$ cat src/rtl/mips_fetch_pkg.sv
// Shared fetch definitions: state encoding, word geometry and the PC legality check.
package mips_fetch_pkg;

  typedef enum logic [0:0] {
    ST_RUN   = 1'b0,
    ST_FAULT = 1'b1
  } state_t;

  localparam int INSTR_W = 32;
  localparam int WORD_BYTES = 4;
  localparam logic [INSTR_W-1:0] NOP = 32'h0;

  // A PC is fetchable only when word-aligned and inside the ROM.
  function automatic logic pc_legal(input logic [31:0] pc, input logic [31:0] limit);
    return (pc[1:0] == 2'b00) && (pc < limit);
  endfunction

endpackage

$ cat src/rtl/fetch_perf_cnt.sv
// Fetch/stall event counters; one cycle to update, never stalls the pipe.
// Fetch count freezes outside RUN, stall count always runs; both wrap at 2^32.
module fetch_perf_cnt (
  input  logic        clk,
  input  logic        rst_n,
  input  logic        run,
  input  logic        accept,
  input  logic        stall,
  output logic [31:0] fetch_cnt,
  output logic [31:0] stall_cnt
);

  always_ff @(posedge clk) begin
    if (!rst_n) begin
      fetch_cnt <= 32'd0;
      stall_cnt <= 32'd0;
    end else begin
      if (run && accept) fetch_cnt <= fetch_cnt + 32'd1;
      if (stall)         stall_cnt <= stall_cnt + 32'd1;
    end
  end

endmodule

$ cat src/rtl/fetch_ctrl.sv
// PC sequencer for a combinational ROM with a one-entry valid/ready output buffer; 1-cycle fetch latency,
// PC holds under backpressure. Optional perf counters when FETCH_PERF_CNT_EN is defined.
module fetch_ctrl
  import mips_fetch_pkg::*;
#(
  parameter int          ROM_DEPTH = 32,
  parameter logic [31:0] RESET_PC  = 32'h0
) (
  input  logic               clk,
  input  logic               rst_n,
  output logic [31:0]        imem_addr,
  input  logic [INSTR_W-1:0] imem_data,
  input  logic               redirect_valid,
  input  logic [31:0]        redirect_pc,
  output logic               instr_valid,
  input  logic               instr_ready,
  output logic [INSTR_W-1:0] instr,
  output logic [31:0]        instr_pc,
`ifdef FETCH_PERF_CNT_EN
  output logic [31:0]        perf_fetch_cnt,
  output logic [31:0]        perf_stall_cnt,
`endif
  output logic               fault
);

  localparam logic [31:0] PC_LIMIT = 32'(ROM_DEPTH * WORD_BYTES);

  state_t      state;
  logic [31:0] pc;
  logic        slot_free;

  assign imem_addr = pc;
  assign slot_free = !instr_valid || instr_ready;

  always_ff @(posedge clk) begin
    if (!rst_n) begin
      pc          <= RESET_PC;
      state       <= ST_RUN;
      instr_valid <= 1'b0;
      instr       <= NOP;
      instr_pc    <= 32'h0;
      fault       <= 1'b0;
    end else if (redirect_valid) begin
      // Buffered word is squashed even when decode takes it this cycle.
      pc          <= redirect_pc;
      instr_valid <= 1'b0;
      if (pc_legal(redirect_pc, PC_LIMIT)) begin
        state <= ST_RUN;
        fault <= 1'b0;
      end else begin
        state <= ST_FAULT;
        fault <= 1'b1;
      end
    end else begin
      case (state)
        ST_RUN: begin
          if (slot_free) begin
            if (pc_legal(pc, PC_LIMIT)) begin
              instr       <= imem_data;
              instr_pc    <= pc;
              instr_valid <= 1'b1;
              pc          <= pc + 32'(WORD_BYTES);
            end else begin
              // Any held word was just accepted, so the buffer empties here.
              instr_valid <= 1'b0;
              state       <= ST_FAULT;
              fault       <= 1'b1;
            end
          end
        end
        ST_FAULT: begin
          if (instr_valid && instr_ready) instr_valid <= 1'b0;
        end
        default: begin
          state <= ST_FAULT;
          fault <= 1'b1;
        end
      endcase
    end
  end

`ifdef FETCH_PERF_CNT_EN
  fetch_perf_cnt u_perf (
    .clk       (clk),
    .rst_n     (rst_n),
    .run       (state == ST_RUN),
    .accept    (instr_valid && instr_ready),
    .stall     (instr_valid && !instr_ready),
    .fetch_cnt (perf_fetch_cnt),
    .stall_cnt (perf_stall_cnt)
  );
`endif

endmodule

$ cat config.mk
export PLATFORM = asap7
export DESIGN_NAME = fetch_ctrl
export DESIGN_NICKNAME = d
export VERILOG_FILES = /design/src/rtl/mips_fetch_pkg.sv /design/src/rtl/fetch_perf_cnt.sv /design/src/rtl/fetch_ctrl.sv
export SDC_FILE = /design/constraint.sdc
export NUM_CORES = 1
export LEC_CHECK = 0
export BUFFER_PORTS_ARGS = -buffer_cell BUFx2_ASAP7_75t_R
export CORE_ASPECT_RATIO = 0.6
export CORE_MARGIN = 1.2
export CORE_UTILIZATION = 45
export CORNER = BC
export DETAILED_ROUTE_END_ITERATION = 10
export PLACE_DENSITY = 0.74
export SLEW_MARGIN = 10
export SYNTH_ARGS = -nofsm -noshare
export SYNTH_HDL_FRONTEND = slang
export SYNTH_HIERARCHICAL = 1
export SYNTH_MINIMUM_KEEP_SIZE = 0
export SYNTH_SLANG_ARGS = --single-unit
$ cat constraint.sdc
# times in ps, capacitances in fF
create_clock -name clk -period 237 [get_ports clk]
set_clock_uncertainty 5 [all_clocks]
set_input_delay 47.4 -clock clk [delete_from_list [all_inputs] [get_ports clk]]
set_output_delay 47.4 -clock clk [all_outputs]
set_load 10 [all_outputs]
; After elaboration in Yosys (flattened, before gate mapping)
; Cells that the tools add are included.
; W data, S select, Z words.
[classes]
reduce_logical = 14
addsub = 1
mux = 17
bitwise_logic = 3
n_lt_le_gt_ge = 2
eq_ne = 4
[op_table]
columns = operator, count
row1 = $mux W32, 4
row2 = $lt A32 B8 Y1 const B, 2
row3 = $add A32 B3 Y32 const B, 1
row4 = $mux W1, 12
row5 = $ne A2 B2 Y1 const B, 3
row6 = $reduce_and A3 Y1, 2
row7 = $logic_not A2 Y1, 2
row8 = $reduce_and A4 Y1, 1
row9 = $reduce_bool A2 Y1, 2
row10 = $logic_and A1 B1 Y1, 3
row11 = $not A1 Y1, 3
row12 = $ne A2 B1 Y1 const B, 1
row13 = $pmux W1 S2, 1
row14 = $reduce_and A2 Y1, 1
row15 = $reduce_or A2 Y1, 1
row16 = $logic_not A1 Y1, 1
row17 = $logic_or A1 B1 Y1, 1
[word_totals]
register_bits = 99
output_inout_bits = 98
in_bits = 68

; Longest topological paths before layout
[logic_depth]
ltp_word = 6
ltp_mapped = 7
ltp_nobuf = 5

; Least setup slack after synthesis
; No wires, ideal clock.
[synth_timing]
kind = register to register
startpoint = register pc[26] (netlist: imem_addr[26])
endpoint = register instr[20]
synth_period_minus_slack_ps = 224.4
slack_ps = 12.6
arrival_time_ps = 204.2
path_stages_with_launch = 8
path_buffers = 2
path_cell_list = DFFHQNx1 -> INVx1 -> OR5x1 -> OR4x1 -> BUFx6f -> BUFx6f -> NAND2x1 -> OA211x2
[synth_between]
elab_chain_len = 3
[synth_rtl]
columns = item, line
row1 = from (decl), fetch_ctrl.sv:29  ; logic [31:0] pc;
row2 = from (signal assigned), fetch_ctrl.sv:45  ; pc <= redirect_pc;
row3 = from (signal assigned), fetch_ctrl.sv:62  ; pc <= pc + 32'(WORD_BYTES);
row4 = $lt A32 B8 Y1, mips_fetch_pkg.sv:15  ; return (pc[1:0] == 2'b00) && (pc < limit);
row5 = $logic_and A1 B1 Y1, mips_fetch_pkg.sv:15
row6 = $reduce_and A4 Y1 (no line), n/a
row7 = to (signal assigned), fetch_ctrl.sv:59  ; instr <= imem_data;
row8 = to (decl), fetch_ctrl.sv:17  ; output logic [INSTR_W-1:0] instr,
; No other way between the ends.
; A chain may end at the register's enable or synchronous reset.

; Worst setup path after layout
[layout_timing]
startpoint = register state
endpoint = register instr[22]
[layout_between]
elab_chain_len = 2
[layout_rtl]
columns = item, line
row1 = from (decl), fetch_ctrl.sv:28  ; state_t state;
row2 = from (signal assigned), fetch_ctrl.sv:38  ; state <= ST_RUN;
row3 = from (signal assigned), fetch_ctrl.sv:48  ; state <= ST_RUN;
row4 = from (signal assigned), fetch_ctrl.sv:51  ; state <= ST_FAULT;
row5 = $not A1 Y1 (no line), n/a
row6 = $reduce_and A4 Y1 (no line), n/a
; No other way between the ends.

==> impl_results.html <==
<table>
<tr><th>Metric</th><th>Value</th></tr>
<tr><th colspan="2">Place</th></tr>
<tr><td>Pre-CTS worst setup slack</td><td>-0.421 ps</td></tr>
<tr><td>Placer congestion estimate</td><td>0.563</td></tr>
<tr><td>Number of cells after detailed placement</td><td>651</td></tr>
<tr><td>Dpl cell area</td><td>69.7 µm²</td></tr>
<tr><td>IO Port Bufs</td><td>165</td></tr>
<tr><td>Post-detail-place hpwl</td><td>1060 µm</td></tr>
<tr><th colspan="2">Worst setup path</th></tr>
<tr><td>Element type at the critical path start</td><td>flop</td></tr>
<tr><td>Type of element capturing the critical path</td><td>flop</td></tr>
<tr><td>Required time at the endpoint of the critical path</td><td>274 ps</td></tr>
<tr><td>Worst Path Arrival</td><td>264 ps</td></tr>
<tr><td>Maximum net fanout on the critical path</td><td>33</td></tr>
<tr><td>Depth of the worst register-to-register path</td><td>6</td></tr>
<tr><td>Worst Setup Path Type</td><td>reg -&gt; reg</td></tr>
<tr><th colspan="2">Clock tree</th></tr>
<tr><td>CTS Root Buffer Type</td><td>BUFx4_ASAP7_75t_R</td></tr>
<tr><td>CTS Hold Buffers Added</td><td>0</td></tr>
<tr><td>Clock tree from TritonCTS</td><td>built</td></tr>
<tr><td>Postcts setup bufs</td><td>0</td></tr>
<tr><td>Post-CTS clock slew at the launch and capture registers of the worst setup and hold paths</td><td>23 ps</td></tr>
<tr><td>Number of clock sinks</td><td>99</td></tr>
<tr><td>Clock Tree Buf Depth</td><td>2</td></tr>
<tr><td>Total of cells resized after clock tree synthesis</td><td>0</td></tr>
<tr><td>H-Tree Depth</td><td>3</td></tr>
<tr><td>Worst-skew pair later-pin latency</td><td>50 ps</td></tr>
<tr><td>Number of buffers added by the clock tree synthesis step</td><td>9</td></tr>
<tr><th colspan="2">Synth</th></tr>
<tr><td>Synth unique cells</td><td>24</td></tr>
<tr><td>Cell area after synthesis</td><td>57.0 µm²</td></tr>
<tr><td>Flops &amp; latches, synth</td><td>99</td></tr>
<tr><td>Nets in the synthesized netlist</td><td>509</td></tr>
<tr><td>Avg Cell Area, Syn</td><td>0.129 µm²</td></tr>
<tr><td>Synth Instances</td><td>441</td></tr>
<tr><td>Yosys warns</td><td>32</td></tr>
<tr><td>Part of the Yosys area used for sequential elements</td><td>0.507</td></tr>
<tr><th colspan="2">STA</th></tr>
<tr><td>Number of hold violations in the final report</td><td>0</td></tr>
<tr><td>Period Utilization, post-route</td><td>0.959</td></tr>
<tr><td>Relative max-transition margin</td><td>0.715</td></tr>
<tr><td>Count of endpoints failing setup in the final report</td><td>0</td></tr>
<tr><td>Setup repair after global routing missed its margin</td><td>no</td></tr>
<tr><td>Minimum period implied by the final worst setup slack</td><td>227 ps</td></tr>
<tr><td>Slew of the pin with the lowest slew margin</td><td>91.2 ps</td></tr>
<tr><td>Setup_tns</td><td>0 ps</td></tr>
<tr><td>Setup slack of the critical path after layout</td><td>9.71 ps</td></tr>
<tr><td>Fmax</td><td>4400 MHz</td></tr>
<tr><td>Final Slew Violations</td><td>0</td></tr>
<tr><th colspan="2">Global route</th></tr>
<tr><td>First-pass GRT wire length</td><td>2090 µm</td></tr>
<tr><td>Remaining global-route overflow</td><td>0</td></tr>
<tr><td>Maximum number of pins on one net before global-route repair</td><td>53</td></tr>
<tr><td>Vias in the first global route</td><td>4362</td></tr>
<tr><td>Global routing usage summed across all routing layers</td><td>0.0862</td></tr>
<tr><th colspan="2">Detailed routing</th></tr>
<tr><td>Amount of wire on M4 after detailed routing</td><td>195 µm</td></tr>
<tr><td>Residual DRC</td><td>0</td></tr>
<tr><td>Via density per instance</td><td>6.94</td></tr>
<tr><td>Detail Route M3 WL</td><td>575 µm</td></tr>
<tr><td>Number of vias in the routed layout</td><td>4626</td></tr>
<tr><td>Iteration-0 DRC Markers</td><td>93</td></tr>
<tr><td>Number of antenna-violating nets in the routed design</td><td>0</td></tr>
<tr><td>Routed wire length</td><td>1360 µm</td></tr>
<tr><td>Average wire per standard cell</td><td>2.04 µm</td></tr>
<tr><td>Total iterations of the first detailed-routing run</td><td>4</td></tr>
<tr><td>M2 WL</td><td>508 µm</td></tr>
<tr><th colspan="2">Final layout</th></tr>
<tr><td>Area of all placed cells without fillers</td><td>72.6 µm²</td></tr>
<tr><td>Fraction of final layout cells with drive strength greater than 1</td><td>0.417</td></tr>
<tr><td>Antenna diode count</td><td>0</td></tr>
<tr><td>Net total in the final layout</td><td>668</td></tr>
<tr><td>P&amp;R area growth vs syn</td><td>27.4%</td></tr>
<tr><td>Post-route non-filler standard cell count</td><td>667</td></tr>
<tr><th colspan="2">Die</th></tr>
<tr><td>Starting density of the core</td><td>0.470</td></tr>
<tr><td>Number of cell rows</td><td>31</td></tr>
<tr><td>Die height</td><td>11.1 µm</td></tr>
<tr><td>Width of the die</td><td>16.9 µm</td></tr>
<tr><td>I/O pin total</td><td>166</td></tr>
<tr><td>Area enclosed by the die boundary</td><td>188 µm²</td></tr>
<tr><td>Core area</td><td>121 µm²</td></tr>
<tr><th colspan="2">Power</th></tr>
<tr><td>Maximum VDD drop</td><td>5780 µV</td></tr>
<tr><td>Static leakage</td><td>46.0 nW</td></tr>
<tr><td>Total Power</td><td>0.00131 W</td></tr>
<tr><td>Total power per unit cell area</td><td>18100 mW/mm²</td></tr>
<tr><th colspan="2">Worst hold path</th></tr>
<tr><td>Hold path cells</td><td>2</td></tr>
<tr><td>Kind of path behind the tightest hold check</td><td>in -&gt; reg</td></tr>
<tr><th colspan="2">Status</th></tr>
<tr><td>Result of the run</td><td>complete, no violations</td></tr>
<tr><th colspan="2">Job</th></tr>
<tr><td>Maxcap violations</td><td>0</td></tr>
</table>
-- worst paths after layout --
kind	from	end	slack, ps
min reg2reg	instr_pc[22]$_SDFFE_PN0P_	instr_pc[22]$_SDFFE_PN0P_	36
min	redirect_pc[4]	imem_addr[4]$_SDFFE_PN0P_	4
max reg2reg	state$_SDFF_PN0_	instr[22]$_SDFFE_PN0P_	10
max	state$_SDFF_PN0_	instr[22]$_SDFFE_PN0P_	10
-- metal layers --
layer | GRT usage | share of wire | vias to the layer above
M3 | 0.153 | 0.42 | 384
M4 | 0.0474 | 0.14 | 111
M1 | - | - | 1789
M7 | 0 | 0 | -
M5 | 0.0296 | 0.060 | 0
M6 | 0 | 0 | 0
M2 | 0.195 | 0.37 | 2342
-- synthesized netlist by cell type (all sizes together) --
cell | number | area share
NAND3 | 1 | 0.0028
OR2 | 2 | 0.0031
INV | 103 | 0.080
AND2 | 8 | 0.012
OAI21 | 1 | 0.0020
AND4 | 14 | 0.025
OR4 | 8 | 0.014
NOR2 | 4 | 0.0061
NAND2 | 47 | 0.072
AO21 | 7 | 0.011
OA21 | 4 | 0.0072
AO22 | 1 | 0.0023
XNOR2 | 2 | 0.0056
OA211 | 41 | 0.084
AO32 | 24 | 0.049
AND5 | 2 | 0.0041
AND3 | 35 | 0.054
BUF | 28 | 0.041
OR5 | 6 | 0.012
OR3 | 4 | 0.0061
DFFHQN | 99 | 0.51
-- state kept, by name (all words and copies together), names as in the netlist --
signal       cells
fault            1
imem_addr       32
instr           32
instr_pc        32
instr_valid      1
state            1
-- through the flow --
stage	utilization	hold slack [ps]
6_report	0.599	4.16
5_1_grt	0.599	1.09
4_1_cts	0.599	2.65
3_5_place_dp	0.575	35.2
3_3_place_gp	0.575	35.3
2_1_floorplan	-	43.5
-- cell usage in the layout, fill, tap and decap left out, drive strengths merged --
| master | count |
|---|---|
| AND4 | 14 |
| AO22 | 1 |
| XNOR2 | 2 |
| AND3 | 35 |
| BUF | 189 |
| OA211 | 41 |
| AO21 | 7 |
| NAND2 | 47 |
| OAI21 | 1 |
| CKINVDC | 2 |
| OA21 | 4 |
| OR4 | 8 |
| AND2 | 8 |
| OR5 | 6 |
| OR2 | 2 |
| AO32 | 24 |
| INV | 104 |
| DFFHQN | 99 |
| NAND3 | 1 |
| AND5 | 2 |
| NOR2 | 4 |
| OR3 | 4 |
-- area by class of cell --
type	count	area, µm²
fill	647	48.5
sequential	99	28.9
multi-input combinational	211	21.3
timing repair buffer	176	13.2
inverter	103	4.53
clock buffer	13	2.14
tap	62	1.81
clock inverter	3	0.744
-- critical path: stages (launching register included) --
cell and delay [ps]:
DFFHQNx1_ASAP7_75t_R 49, OAI21x1_ASAP7_75t_R 17, OR5x1_ASAP7_75t_R 34, OR4x2_ASAP7_75t_R 40, BUFx6f_ASAP7_75t_R 21, NAND2x1_ASAP7_75t_R 16
OA211x2_ASAP7_75t_R 22
-- report_power, final --
part	switching [W]	leakage [nW]	total (W)	internal (W)
sequential	0.0000143	16.2	0.000655	0.000641
clock	0.000230	2.18	0.000484	0.000254
combinational	0.000107	27.6	0.000175	0.0000681
total	0.000351	46.0	0.00131	0.000963
-- kinds of logic after synthesis --
family                    synth area share
buffers and inverters                0.120
AOI/OAI and AO/OA                    0.155
xor gates and xnor gates           0.00563
DFF                                  0.507
and+or+nand+nor                      0.212
No activity file was read; power rests on OpenSTA's default activity.
